[src/rtl/playground_uart_pkg.sv]
// Shared constants for the playground UART command front-end.
//   HDR_NIBBLE / SEL_*  : command header layout (A0..A3 selects the target)
//   ACK_NIBBLE/NAK_BYTE : bytes returned on the optional ack transmitter
//   RX_* / P_*          : state encodings for the receiver and the parser
package playground_uart_pkg;

    localparam logic [3:0] HDR_NIBBLE = 4'hA;

    localparam logic [1:0] SEL_MODE = 2'd0;
    localparam logic [1:0] SEL_UIHI = 2'd1;
    localparam logic [1:0] SEL_UIO  = 2'd2;
    localparam logic [1:0] SEL_RSV  = 2'd3;

    localparam logic [3:0] ACK_NIBBLE = 4'h5;
    localparam logic [7:0] NAK_BYTE   = 8'hEE;

    localparam logic [1:0] RX_IDLE  = 2'd0;
    localparam logic [1:0] RX_START = 2'd1;
    localparam logic [1:0] RX_DATA  = 2'd2;
    localparam logic [1:0] RX_STOP  = 2'd3;

    localparam logic [0:0] P_HDR  = 1'b0;
    localparam logic [0:0] P_DATA = 1'b1;

    // Header byte: upper nibble A, bits [3:2] zero, bits [1:0] select the target.
    function automatic logic is_header(input logic [7:0] b);
        return (b[7:4] == HDR_NIBBLE) && (b[3:2] == 2'b00);
    endfunction

endpackage

[src/rtl/uart_rx_8n1.sv]
// 8N1 UART receiver, LSB first, with a 2-flop input synchronizer.
// Ports:
//   clk, rst    : clock, asynchronous active-high reset
//   rx          : serial input, idle high, asynchronous to clk
//   data        : last received byte (valid while byte_valid is high)
//   byte_valid  : 1-cycle pulse when a byte with a good stop bit completes
//   frame_err   : 1-cycle pulse when the stop bit samples low (byte dropped)
module uart_rx_8n1 #(
    parameter int CLKS_PER_BIT = 434
) (
    input  logic       clk,
    input  logic       rst,
    input  logic       rx,
    output logic [7:0] data,
    output logic       byte_valid,
    output logic       frame_err
);
    import playground_uart_pkg::*;

    localparam int CW = $clog2(CLKS_PER_BIT);
    localparam logic [CW-1:0] HALF = CW'(CLKS_PER_BIT / 2 - 1);
    localparam logic [CW-1:0] FULL = CW'(CLKS_PER_BIT - 1);

    logic [1:0]    sync;
    logic          rx_d;
    logic [1:0]    state;
    logic [CW-1:0] cnt;
    logic [2:0]    bit_idx;
    logic [7:0]    shift;

    assign data = shift;

    always_ff @(posedge clk or posedge rst) begin
        if (rst) begin
            sync       <= 2'b11;
            rx_d       <= 1'b1;
            state      <= RX_IDLE;
            cnt        <= '0;
            bit_idx    <= '0;
            shift      <= '0;
            byte_valid <= 1'b0;
            frame_err  <= 1'b0;
        end else begin
            sync       <= {sync[0], rx};
            rx_d       <= sync[1];
            byte_valid <= 1'b0;
            frame_err  <= 1'b0;
            case (state)
                RX_IDLE: begin
                    cnt     <= '0;
                    bit_idx <= '0;
                    // Edge (not level) detect: after a framing error the line may
                    // still be low when we get back here.
                    if (rx_d && !sync[1]) state <= RX_START;
                end
                RX_START: begin
                    if (cnt == HALF) begin
                        cnt   <= '0;
                        state <= sync[1] ? RX_IDLE : RX_DATA;
                    end else begin
                        cnt <= cnt + 1'b1;
                    end
                end
                RX_DATA: begin
                    if (cnt == FULL) begin
                        cnt   <= '0;
                        shift <= {sync[1], shift[7:1]};
                        if (bit_idx == 3'd7) state <= RX_STOP;
                        else                 bit_idx <= bit_idx + 1'b1;
                    end else begin
                        cnt <= cnt + 1'b1;
                    end
                end
                default: begin // RX_STOP
                    if (cnt == FULL) begin
                        cnt   <= '0;
                        state <= RX_IDLE;
                        if (sync[1]) byte_valid <= 1'b1;
                        else         frame_err  <= 1'b1;
                    end else begin
                        cnt <= cnt + 1'b1;
                    end
                end
            endcase
        end
    end

endmodule

[src/rtl/playground_uart_cmd.sv]
// UART command front-end for the digital-playground core. Two-byte commands
// (header A0..A3, then data) write the mode, ui_hi or uio registers.
// Optional feature macro: ACK_TX_EN -- when defined, an 8N1 transmitter on tx
// answers each write with {5,00,sel} and each error with EE; otherwise tx=1.
// Ports:
//   clk, rst   : clock, asynchronous active-high reset
//   rx         : UART receive line
//   ui_drive   : {ui_hi[4:0], mode[2:0]} to core ui_in
//   uio_drive  : to core uio_in
//   cmd_strobe : 1-cycle pulse in the cycle a written value first appears
//   err        : 1-cycle pulse on framing error, bad header, reserved sel or timeout
//   tx         : ack line
module playground_uart_cmd #(
    parameter int CLKS_PER_BIT = 434,
    parameter int TIMEOUT_CYC  = 2_000_000
) (
    input  logic       clk,
    input  logic       rst,
    input  logic       rx,
    output logic [7:0] ui_drive,
    output logic [7:0] uio_drive,
    output logic       cmd_strobe,
    output logic       err,
    output logic       tx
);
    import playground_uart_pkg::*;

    localparam int TW = $clog2(TIMEOUT_CYC + 1);

    logic [7:0]    rx_data;
    logic          byte_valid;
    logic          frame_err;
    logic [0:0]    pstate;
    logic [1:0]    sel;
    logic [2:0]    mode;
    logic [4:0]    ui_hi;
    logic [7:0]    uio;
    logic [TW-1:0] to_cnt;
    logic          timeout;

    uart_rx_8n1 #(.CLKS_PER_BIT(CLKS_PER_BIT)) u_rx (
        .clk        (clk),
        .rst        (rst),
        .rx         (rx),
        .data       (rx_data),
        .byte_valid (byte_valid),
        .frame_err  (frame_err)
    );

    assign ui_drive  = {ui_hi, mode};
    assign uio_drive = uio;
    assign timeout   = (pstate == P_DATA) && (to_cnt == TW'(TIMEOUT_CYC - 1));

    always_ff @(posedge clk or posedge rst) begin
        if (rst) begin
            pstate     <= P_HDR;
            sel        <= '0;
            mode       <= '0;
            ui_hi      <= '0;
            uio        <= '0;
            to_cnt     <= '0;
            cmd_strobe <= 1'b0;
            err        <= 1'b0;
        end else begin
            cmd_strobe <= 1'b0;
            err        <= 1'b0;
            if (pstate == P_HDR) begin
                if (frame_err) begin
                    err <= 1'b1;
                end else if (byte_valid) begin
                    if (is_header(rx_data)) begin
                        sel    <= rx_data[1:0];
                        pstate <= P_DATA;
                        to_cnt <= '0;
                    end else begin
                        err <= 1'b1;
                    end
                end
            end else begin
                to_cnt <= to_cnt + 1'b1;
                // Timeout wins over a byte finishing in the same cycle.
                if (timeout || frame_err) begin
                    err    <= 1'b1;
                    pstate <= P_HDR;
                end else if (byte_valid) begin
                    pstate <= P_HDR;
                    case (sel)
                        SEL_MODE: mode  <= rx_data[2:0];
                        SEL_UIHI: ui_hi <= rx_data[4:0];
                        SEL_UIO:  uio   <= rx_data;
                        default:  ;
                    endcase
                    cmd_strobe <= (sel != SEL_RSV);
                    err        <= (sel == SEL_RSV);
                end
            end
        end
    end

`ifdef ACK_TX_EN
    localparam int CW = $clog2(CLKS_PER_BIT);
    localparam logic [CW-1:0] FULL = CW'(CLKS_PER_BIT - 1);

    logic          tx_busy;
    logic          tx_q;
    logic [8:0]    tx_sh;   // {stop, data}; ones shift in behind the data
    logic [CW-1:0] tx_cnt;
    logic [3:0]    tx_bit;

    assign tx = tx_q;

    always_ff @(posedge clk or posedge rst) begin
        if (rst) begin
            tx_busy <= 1'b0;
            tx_q    <= 1'b1;
            tx_sh   <= '1;
            tx_cnt  <= '0;
            tx_bit  <= '0;
        end else if (!tx_busy) begin
            // Requests arriving while busy are simply never seen here.
            if (cmd_strobe || err) begin
                tx_busy <= 1'b1;
                tx_q    <= 1'b0;
                tx_sh   <= {1'b1, cmd_strobe ? {ACK_NIBBLE, 2'b00, sel} : NAK_BYTE};
                tx_cnt  <= '0;
                tx_bit  <= '0;
            end
        end else if (tx_cnt == FULL) begin
            tx_cnt <= '0;
            if (tx_bit == 4'd9) begin
                tx_busy <= 1'b0;
                tx_q    <= 1'b1;
            end else begin
                tx_q   <= tx_sh[0];
                tx_sh  <= {1'b1, tx_sh[8:1]};
                tx_bit <= tx_bit + 1'b1;
            end
        end else begin
            tx_cnt <= tx_cnt + 1'b1;
        end
    end
`else
    assign tx = 1'b1;
`endif

endmodule

[config.mk]
export PLATFORM = ihp-sg13g2
export DESIGN_NAME = playground_uart_cmd
export DESIGN_NICKNAME = d
export VERILOG_FILES = /design/src/rtl/playground_uart_pkg.sv /design/src/rtl/uart_rx_8n1.sv /design/src/rtl/playground_uart_cmd.sv
export SDC_FILE = /design/constraint.sdc
export NUM_CORES = 1
export LEC_CHECK = 0
export ABC_AREA = 1
export BUFFER_PORTS_ARGS = -buffer_cell sg13g2_buf_1
export CAP_MARGIN = 20
export CORE_MARGIN = 20
export CORE_UTILIZATION = 45
export DETAILED_ROUTE_END_ITERATION = 10
export PLACE_DENSITY = 0.68
export SYNTH_ARGS = -nofsm -noshare
export SYNTH_HDL_FRONTEND = slang
export SYNTH_SLANG_ARGS = --single-unit
[constraint.sdc]
create_clock -name clk -period 1.6 [get_ports clk]
set_input_delay 0.32 -clock clk [delete_from_list [all_inputs] [get_ports clk]]
set_output_delay 0.32 -clock clk [all_outputs]
set_load 0.005 [all_outputs]
==> flow_summary.json, run 1 <==
{
  "grt_setup_unrepaired": "false",
  "pwr-share-comb_pct": 6.1,
  "fp.dieW_um": 154,
  "fanout_violations": 1,
  "worstRegToRegCells": 10,
  "power.density_cell_area_nw_per_um2": 598,
  "antenna_found_initial": 0,
  "whs_endpoint": "u_rx.sync[0]",
  "fp.coreArea_sq_um": 12400,
  "holdWs_ps": 98.9,
  "share_clk_of_total_power_pct": 31.5,
  "io_pins": 22,
  "dr.max_layer_used": "Metal4",
  "critical_path.endpoint_type": "flip-flop",
  "ys_warn_count": 1,
  "min-delay-path-class": "in -> reg",
  "cts_resized": 0,
  "timing.final.crit_period_ps": 1420,
  "ff2ff_setup_slack_ps": 180,
  "p_int_mw": 3.27,
  "worstSetupStartpointType": "flip-flop",
  "cts_hold_repair.buffers": 0,
  "critical_path.slowest_cell": "dfrbpq_1",
  "portion_of_total_power_attributed_to_sequential_cells_pct": 62.5,
  "outcome": "finished with violations",
  "fmaxAchievable_mhz": 707,
  "num-nets-final": 433,
  "drt-vias-per-instance": 5.85,
  "numClockSinks": 69,
  "numPlacedInstances": 410,
  "htree_num_levels": 4,
  "post_synth_instance_area_sq_um": 5830,
  "p_leak_nw": 396,
  "area.growth.synth_to_final_pct": 12.7,
  "io_buffer_count": 20,
  "tritoncts": "built",
  "number_of_failing_hold_endpoints_at_the_final_stage": 0,
  "antennaDiodeCount": 0,
  "grt_use_total_pct": 5.52,
  "clkTransAtPathRegs_ps": 30,
  "synth_area_per_cell_sq_um": 15.7,
  "hold_start": "rx",
  "detailroute.wirelength.metal3_um": 3790,
  "setup_violations": 0,
  "net-switching-power_mw": 0.659,
  "synthCells": 371,
  "wl_um": 8910,
  "max-vdd-ir-drop_mv": 18.7,
  "seq_area_frac_synth_pct": 58.0,
  "timing.setup.critical_path_class": "reg -> reg",
  "arrival_ps": 1630,
  "clkLatencyLatePin_ps": 330,
  "biggest_cell_delay_along_the_critical_path_ps": 200,
  "cp_common_cell": "nand2_1",
  "max_slew_violation_total_from_the_final_report": 0,
  "nWellTaps": 0,
  "cts_post_setup_buffers_inserted": 0,
  "synth_seq_cells": 69,
  "worst_hold_path.num_cells": 2,
  "r2r-start": "u_rx.data[4]",
  "grt_start_max_net_pins": 17,
  "final_cell_count_no_fill": 439,
  "grt_pass1_vias": 2592,
  "critical_path_required_ps": 1820,
  "grt_first_pass_wirelength_um": 15100,
  "slew_at_the_pin_closest_to_its_max_slew_limit_ps": 448,
  "power_switching_share_pct": 16.8,
  "worstPathMaxFanout": 8,
  "metal4_length_um": 195,
  "setup_tns_ps": 0,
  "cts_buffer_depth": 2,
  "floorplan.die_area_sq_um": 23700,
  "place.gp.congestion": 0.465,
  "floorplan.rows": 29,
  "detailedPlacementHpwl_um": 6920,
  "initial_cell_density_of_the_core_pct": 46.9,
  "post-route-drc-count": 0,
  "drt_first_iter_violations": 122,
  "antenna_left": 0,
  "failed_checks": "fanout limit",
  "final_min_period_over_clock_period_pct": 88.5,
  "final_layout_size_suffix_gt1_share_pct": 6.15,
  "cts-buffers-inserted": 17,
  "clockRootBuffer": "buf_4",
  "grt.overflow.total": 0,
  "detail_route.wirelength.metal2_um": 4930,
  "avgRoutedWirePerCell_um": 20.3,
  "cap_viol_max_count": 0,
  "num_vias": 2566,
  "yosys.cell_types.count": 26,
  "worstReg2RegEnd": "to_cnt[15]",
  "synth_nets": 374,
  "dr.pass1.iters": 4,
  "die_h_um": 154,
  "timing.slew.headroom_pct": 82.1,
  "final.setup_skew_ps": 3.99,
  "finalPower_mw": 3.93,
  "critical_path.cell_chain": "inv_1 > nand4_1 > nor2_1 > nand2_1 > nor2_1 > inv_1 > buf_1 > nand2_1 > nand2_1 > and2_1"
}
registers in the layout (all words and copies together) (netlist names):
register	flops
to_cnt	21
ui_hi	5
sel	2
u_rx.rx_d	1
pstate	1
u_rx.bit_idx	3
u_rx.data	8
mode	3
u_rx.cnt	9
u_rx.state	2
u_rx.frame_err	1
uio_drive	8
u_rx.byte_valid	1
err	1
u_rx.sync	2
cmd_strobe	1
worst max path at each step:
stage,from,cells after the start,endpoint
6_report,u_rx.data[4],10,to_cnt[15]
5_1_grt,u_rx.data[4],10,to_cnt[15]
4_1_cts,to_cnt[0],9,uio_drive[5]
3_5_place_dp,to_cnt[0],9,uio_drive[5]
3_3_place_gp,u_rx.data[4],10,to_cnt[15]
2_1_floorplan,to_cnt[0],6,to_cnt[15]
per-layer routing:
layer / vias up / global-route usage, %
Metal1: 1397 / -
Metal2: 1132 / 14.5
Metal3: 37 / 8.34
Metal4: 0 / 0
Metal5: - / 0
cells by family (layout without fill, tap and decap cells):
| logic type | after synthesis | after routing | share of synthesized area (%) |
|---|---|---|---|
| flops | 69 | 69 | 58.0 |
| simple gates | 196 | 196 | 27.9 |
| other cells | 1 | 1 | 0.124 |
| compound gates | 52 | 52 | 8.22 |
| buf+inv | 51 | 119 | 5.23 |
| xor+xnor | 2 | 2 | 0.498 |
cell usage after synthesis:
master,number,area (sq um)
nand2b_1,6,54.4
nor3_1,16,145
or2_1,2,18.1
xnor2_1,1,14.5
nand3b_1,1,12.7
nor2_1,36,261
nor3_2,4,65.3
a21o_1,1,12.7
buf_8,1,23.6
dfrbpq_1,69,3380
xor2_1,1,14.5
nand4_1,8,87.1
and3_1,2,25.4
buf_1,3,21.8
o21ai_1,28,254
nor2b_1,9,81.6
nor4_1,2,21.8
buf_2,1,9.07
a22oi_1,2,21.7
nand3_1,24,218
tiehi,1,7.26
nand2_1,80,581
a21oi_1,21,191
inv_1,46,250
nand2_2,2,21.8
and2_1,4,36.3
metrics by stage:
stage	worst slack, ps	area (sq um)	util, %
detailed placement	202	6110	49.2
CTS	186	6560	52.8
floorplan	418	5830	-
global placement	249	6110	49.2
global route	74.4	6570	52.9
finish	185	6570	52.9
critical path: cells and delay by family, from the launching register on:
family,cells,cell delay [ps]
buffers and inverters,3,340
flip-flops,1,200
AND/OR/NAND/NOR,7,770
cell type report:
type,count,area (sq um)
Clock buffer,17,392
Clock inverter,11,59.9
Fill cell,697,5850
Inverter,46,252
Multi-Input combinational cell,250,2140
Sequential cell,69,3380
Tie cell,1,7.26
Timing Repair Buffer,45,343
cells in the final DEF (no fill, tap or decap):
master,Yosys,final
a21o_1,1,1
buf_4,0,3
a22oi_1,2,2
inv_1,46,56
xor2_1,1,1
buf_2,1,1
nand4_1,8,8
nand2_1,80,80
nor3_2,4,4
inv_2,0,1
and3_1,2,2
buf_1,3,42
or2_1,2,2
and2_1,4,4
tiehi,1,1
buf_8,1,16
nand2_2,2,2
nor2b_1,9,9
nor3_1,16,16
dfrbpq_1,69,69
nand3b_1,1,1
a21oi_1,21,21
nand3_1,24,24
nor4_1,2,2
o21ai_1,28,28
nor2_1,36,36
xnor2_1,1,1
nand2b_1,6,6
power by group through the flow:
| stage | Clock [mW] | Sequential (mW) | Combinational [mW] |
|---|---|---|---|
| global route | 1.34 | 2.46 | 0.267 |
| global placement | 0 | 2.48 | 0.233 |
| floorplan | 0 | 2.47 | 0.181 |
| detailed placement | 0 | 2.48 | 0.237 |
| CTS | 1.27 | 2.45 | 0.238 |
| finish | 1.24 | 2.45 | 0.239 |
Power figures use the tool's default switching activity.
==> inputs of run 2 (changes only) <==
Settings changed: RECOVER_POWER set to 25.
==> run 2 against run 1 <==
  * The run still ends with fanout limit unresolved
  * Non-clock buffer count is the same
  * Sequential cell count is the same
  * Utilization shrank 0.13 points
  * Sequential power is essentially flat
  * Clock power is essentially flat
  * Clock-buffer cell count is the same
  * Worst setup slack gained 18 ps
  * First-iteration DRC count shrank 11%
  * Global-route usage is the same
  * Routed wire length shrank 0.10%
  * Design area shrank 0.25%
  * Critical endpoint unchanged
  * Largest cell class unchanged
==> flow_summary.json, run 2 (same netlist as run 1, synthesis figures left out) <==
{
  "ff2ff_setup_slack_ps": 200,
  "critical_path.slowest_cell": "dfrbpq_1",
  "failed_checks": "fanout limit",
  "drt_first_iter_violations": 108,
  "area.growth.synth_to_final_pct": 12.4,
  "final.setup_skew_ps": 3.99,
  "grt_start_max_net_pins": 17,
  "timing.setup.critical_path_class": "reg -> reg",
  "outcome": "finished with violations",
  "whs_endpoint": "u_rx.sync[0]",
  "htree_num_levels": 4,
  "fmaxAchievable_mhz": 716,
  "grt_use_total_pct": 5.52,
  "antenna_found_initial": 0,
  "worstPathMaxFanout": 8,
  "clkLatencyLatePin_ps": 330,
  "final_min_period_over_clock_period_pct": 87.3,
  "r2r-start": "u_rx.data[4]",
  "grt_first_pass_wirelength_um": 15100,
  "antennaDiodeCount": 0,
  "post-route-drc-count": 0,
  "num_vias": 2556,
  "critical_path.endpoint_type": "flip-flop",
  "fp.dieW_um": 154,
  "critical_path.cell_chain": "inv_1 > nand4_1 > nor2_1 > nand2_1 > nor2_1 > inv_1 > buf_1 > nand2_1 > nand2_1 > and2_1",
  "layout.core_utilization_pct": 52.8,
  "top_regs": "to_cnt x21, u_rx.cnt x9",
  "wl_um": 8910,
  "clkTransAtPathRegs_ps": 30,
  "clockRootBuffer": "buf_4",
  "timing.final.crit_period_ps": 1400,
  "mostFrequentLayoutCells": "nand2_1, dfrbpq_1, inv_1",
  "place.gp.congestion": 0.465,
  "biggest_cell_delay_along_the_critical_path_ps": 200,
  "grt_pass1_vias": 2592,
  "initial_cell_density_of_the_core_pct": 46.9,
  "cts-buffers-inserted": 17,
  "nWellTaps": 0,
  "n_fill_cell": 698,
  "power.density_cell_area_nw_per_um2": 599,
  "largest_register_ffs": 21,
  "avgRoutedWirePerCell_um": 20.3,
  "arrival_ps": 1610,
  "fanout_violations": 1,
  "floorplan.die_area_sq_um": 23700,
  "worst_hold_path.num_cells": 2,
  "finish.instance_area_sq_um": 6560,
  "max_slew_violation_total_from_the_final_report": 0,
  "layout_setup_ws_ps": 203,
  "critical_path_required_ps": 1820,
  "mostFrequentLayoutCell": "nand2_1",
  "critical-path-top-delay-family": "simple AND/OR/NAND/NOR gates",
  "die_h_um": 154,
  "holdWs_ps": 98.7,
  "cap_viol_max_count": 0,
  "dp_worst_setup_slack_ps": 202,
  "worstRegToRegCells": 10,
  "setup_violations": 0,
  "post_place_cell_area_sq_um": 6110,
  "grt.overflow.total": 0,
  "final_layout_size_suffix_gt1_share_pct": 5.47,
  "setup_tns_ps": 0,
  "grt_setup_unrepaired": "false",
  "fp.coreArea_sq_um": 12400,
  "regMostFlops": "to_cnt",
  "detailedPlacementHpwl_um": 6920,
  "drt-vias-per-instance": 5.82,
  "max-vdd-ir-drop_mv": 18.7,
  "hold_start": "rx",
  "io_buffer_count": 20,
  "tritoncts": "built",
  "numClockSinks": 69,
  "number_of_failing_hold_endpoints_at_the_final_stage": 0,
  "dr.pass1.iters": 4,
  "worstReg2RegEnd": "to_cnt[15]",
  "num-nets-final": 433,
  "timing.slew.headroom_pct": 82.2,
  "slew_at_the_pin_closest_to_its_max_slew_limit_ps": 446,
  "antenna_left": 0,
  "cts_buffer_depth": 2,
  "io_pins": 22,
  "worstSetupStartpointType": "flip-flop",
  "min-delay-path-class": "in -> reg",
  "critical_path.n_buffers_inverters": 3,
  "cp_common_cell": "nand2_1",
  "floorplan.rows": 29,
  "p_leak_nw": 396
}
==> run 2: cell types whose count changed in the layout (fill, tap and decap cells not counted) <==
| cell | delta |
|---|---|
| inv_1 | +1 |
| buf_4 | -2 |
| buf_1 | +2 |
| inv_2 | -1 |
==> run 2: power breakdown <==
| group | total [mW] | internal (mW) | switching [mW] |
|---|---|---|---|
| clock network | 1.24 | 0.772 | 0.463 |
| registers | 2.45 | 2.42 | 0.0359 |
| logic | 0.237 | 0.0776 | 0.159 |
| total | 3.93 | 3.27 | 0.658 |
==> run 2: repair_timing <==
action	in CTS	in global routing
resized for setup	0	0
setup endpoints to repair	0	1
hold buffers	0	0
hold endpoints to repair	0	0
setup buffers	0	1
==> run 2: how the worst max path moves through the flow <==
stage              endpoint  cells past startpoint    startpoint  slack, ps
4_1_cts        uio_drive[5]                      9     to_cnt[0]        190
3_3_place_gp     to_cnt[15]                     10  u_rx.data[4]        250
6_report         to_cnt[15]                     10  u_rx.data[4]        200
5_1_grt          to_cnt[15]                     10  u_rx.data[4]         70
2_1_floorplan    to_cnt[15]                      6     to_cnt[0]        420
3_5_place_dp   uio_drive[5]                      9     to_cnt[0]        200
==> run 2: worst reg2reg max path: stages, from the launching register on <==
cell and delay [ps]:
dfrbpq_1 200, inv_1 70, nand4_1 140, nor2_1 140, nand2_1 130, nor2_1 170, inv_1 110, buf_1 160
nand2_1 60, nand2_1 50, and2_1 70
==> run 2: layout make-up <==
class / count / area (sq um) / area share [%]
Inverter: 46 / 250 / 3.82
Clock buffer: 17 / 392 / 5.98
Multi-Input combinational cell: 250 / 2140 / 32.6
Timing Repair Buffer: 45 / 328 / 5.01
Tie cell: 1 / 7.26 / 0.111
Sequential cell: 69 / 3380 / 51.6
Clock inverter: 11 / 59.9 / 0.913
==> run 2: stage by stage <==
step | total power, mW | instances
2_1_floorplan | 2.65 | 371
3_3_place_gp | 2.71 | 410
3_5_place_dp | 2.71 | 410
4_1_cts | 3.96 | 438
5_1_grt | 4.06 | 439
6_report | 3.93 | 439
==> run 2: routing by layer <==
layer   vias up  track usage (%)  wire length, um
Metal1     1397                -                -
Metal2     1131             14.5             4900
Metal3       28             8.34             3790
Metal4        0                0              214
Metal5        -                0                0
==> inputs of run 3 (changes only) <==
Settings changed: MAX_ROUTING_LAYER set to Metal4.
==> run 3 against run 2 <==
  * The run still ends with fanout limit unresolved
  * Critical path depth stayed put
  * Clock-buffer cell count stayed put
  * Clock skew is 1.4 ps lower
  * Largest cell class unchanged
==> flow_summary.json, run 3 (same netlist as run 1, synthesis figures left out) <==
{
  "min-delay-path-class": "in -> reg",
  "outcome": "finished with violations",
  "worst_hold_path.num_cells": 2,
  "setup_violations": 0,
  "mostFrequentLayoutCells": "nand2_1, dfrbpq_1, inv_1",
  "cts_buffer_depth": 2,
  "metal4_length_um": 214,
  "n_fill_cell": 698,
  "number_of_failing_hold_endpoints_at_the_final_stage": 0,
  "tritoncts": "built",
  "critical_path_required_ps": 1820,
  "wl_um": 8920,
  "critical_path.slowest_cell": "dfrbpq_1",
  "p_leak_nw": 396,
  "clockRootBuffer": "buf_4",
  "ff2ff_setup_slack_ps": 160,
  "final.setup_skew_ps": 2.61,
  "whs_endpoint": "u_rx.sync[0]",
  "post-route-drc-count": 0,
  "dr.pass1.iters": 6,
  "detail_route.wirelength.metal2_um": 4930,
  "grt_start_max_net_pins": 17,
  "clkLatencyLatePin_ps": 330,
  "grt_setup_unrepaired": "false",
  "timing.final.crit_period_ps": 1440,
  "detailroute.wirelength.metal3_um": 3780,
  "initial_cell_density_of_the_core_pct": 46.9,
  "cts-buffers-inserted": 17,
  "io_buffer_count": 20,
  "arrival_ps": 1650,
  "cp_common_cell": "nand2_1",
  "max-vdd-ir-drop_mv": 18.8,
  "fmaxAchievable_mhz": 697,
  "timing.slew.headroom_pct": 81.4,
  "top_regs": "to_cnt x21, u_rx.cnt x9",
  "floorplan.die_area_sq_um": 23700,
  "htree_num_levels": 4,
  "num_vias": 2550,
  "fp.dieW_um": 154,
  "failed_checks": "fanout limit",
  "critical_path.n_buffers_inverters": 3,
  "drt_first_iter_violations": 121,
  "antennaDiodeCount": 0,
  "grt_first_pass_wirelength_um": 15200,
  "cts_hold_repair.buffers": 0,
  "nWellTaps": 0,
  "worstPathMaxFanout": 8,
  "final_min_period_over_clock_period_pct": 89.7,
  "grt.overflow.total": 0,
  "detailedPlacementHpwl_um": 6920,
  "num-nets-final": 433,
  "area.growth.synth_to_final_pct": 12.4,
  "die_h_um": 154,
  "drt-vias-per-instance": 5.81,
  "final_layout_size_suffix_gt1_share_pct": 5.47,
  "fp.coreArea_sq_um": 12400,
  "antenna_found_initial": 0,
  "critical-path-top-delay-family": "simple AND/OR/NAND/NOR gates",
  "cap_viol_max_count": 0,
  "grt_pass1_vias": 2618,
  "slew_at_the_pin_closest_to_its_max_slew_limit_ps": 466,
  "biggest_cell_delay_along_the_critical_path_ps": 190,
  "hold_start": "rx",
  "clkTransAtPathRegs_ps": 30,
  "io_pins": 22,
  "r2r-start": "u_rx.data[4]",
  "worstReg2RegEnd": "to_cnt[15]",
  "worstRegToRegCells": 10,
  "numClockSinks": 69,
  "fanout_violations": 1,
  "timing.setup.critical_path_class": "reg -> reg",
  "regMostFlops": "to_cnt",
  "power.density_cell_area_nw_per_um2": 599,
  "mostFrequentLayoutCell": "nand2_1",
  "critical_path.endpoint_type": "flip-flop",
  "setup_tns_ps": 0,
  "finish.instance_area_sq_um": 6560,
  "worstSetupPathDepth": 10,
  "largest_register_ffs": 21,
  "worstSetupStartpointType": "flip-flop",
  "avgRoutedWirePerCell_um": 20.3,
  "post_place_cell_area_sq_um": 6110,
  "floorplan.rows": 29,
  "antenna_left": 0,
  "grt_use_total_pct": 7.69,
  "dr.max_layer_used": "Metal4",
  "critical_path.cell_chain": "inv_1 > nand4_1 > nor2_1 > nand2_1 > nor2_1 > inv_1 > buf_1 > nand2_1 > nand2_1 > and2_1",
  "place.gp.congestion": 0.570,
  "max_slew_violation_total_from_the_final_report": 0
}
==> run 3: layout make-up <==
| class | instances | area [sq um] | share of cell area (%) |
|---|---|---|---|
| Timing Repair Buffer | 45 | 328 | 5.01 |
| Multi-Input combinational cell | 250 | 2140 | 32.6 |
| Tie cell | 1 | 7.26 | 0.111 |
| Sequential cell | 69 | 3380 | 51.6 |
| Clock buffer | 17 | 392 | 5.98 |
| Clock inverter | 11 | 59.9 | 0.913 |
| Inverter | 46 | 250 | 3.82 |
==> run 3: worst max path at each step <==
stage                       from           end  slack [ps]
finish              u_rx.data[4]    to_cnt[15]         160
global route        u_rx.data[4]    to_cnt[15]          70
CTS                    to_cnt[0]  uio_drive[5]         190
detailed placement     to_cnt[0]  uio_drive[5]         200
global placement    u_rx.data[4]    to_cnt[15]         250
floorplan              to_cnt[0]    to_cnt[15]         420
==> run 3: worst reg2reg max path, delay by kind of cell, from the launching register on <==
family / cells / stage delay (ps)
DFF: 1 / 190
buffers and inverters: 3 / 340
and+or+nand+nor: 7 / 790
==> run 3: per-stage QoR <==
stage	hold slack, ps	setup WS (ps)	util (%)	total power, mW	std cells
after floorplan	184	418	-	2.65	371
after global placement	190	249	49.2	2.71	410
after detailed placement	190	202	49.2	2.71	410
after CTS	85.7	186	52.8	3.96	438
after global routing	81.6	74.6	52.8	4.06	439
final	99.2	165	52.8	3.92	439
==> run 3: layer usage <==
metal,vias to the layer above,GRT usage [%]
Metal3,30,8.34
Metal2,1123,14.5
Metal5,-,-
Metal1,1397,-
Metal4,0,0
==> run 3: where the power goes <==
part	total, mW	internal (mW)	switching, mW
clock	1.23	0.772	0.462
combinational	0.236	0.0776	0.158
sequential	2.45	2.42	0.0356
==> run 3: timing repair <==
item                       4_1_cts  5_1_grt
setup buffers                    0        1
gates resized for setup          0        0
setup endpoints to repair        0        1
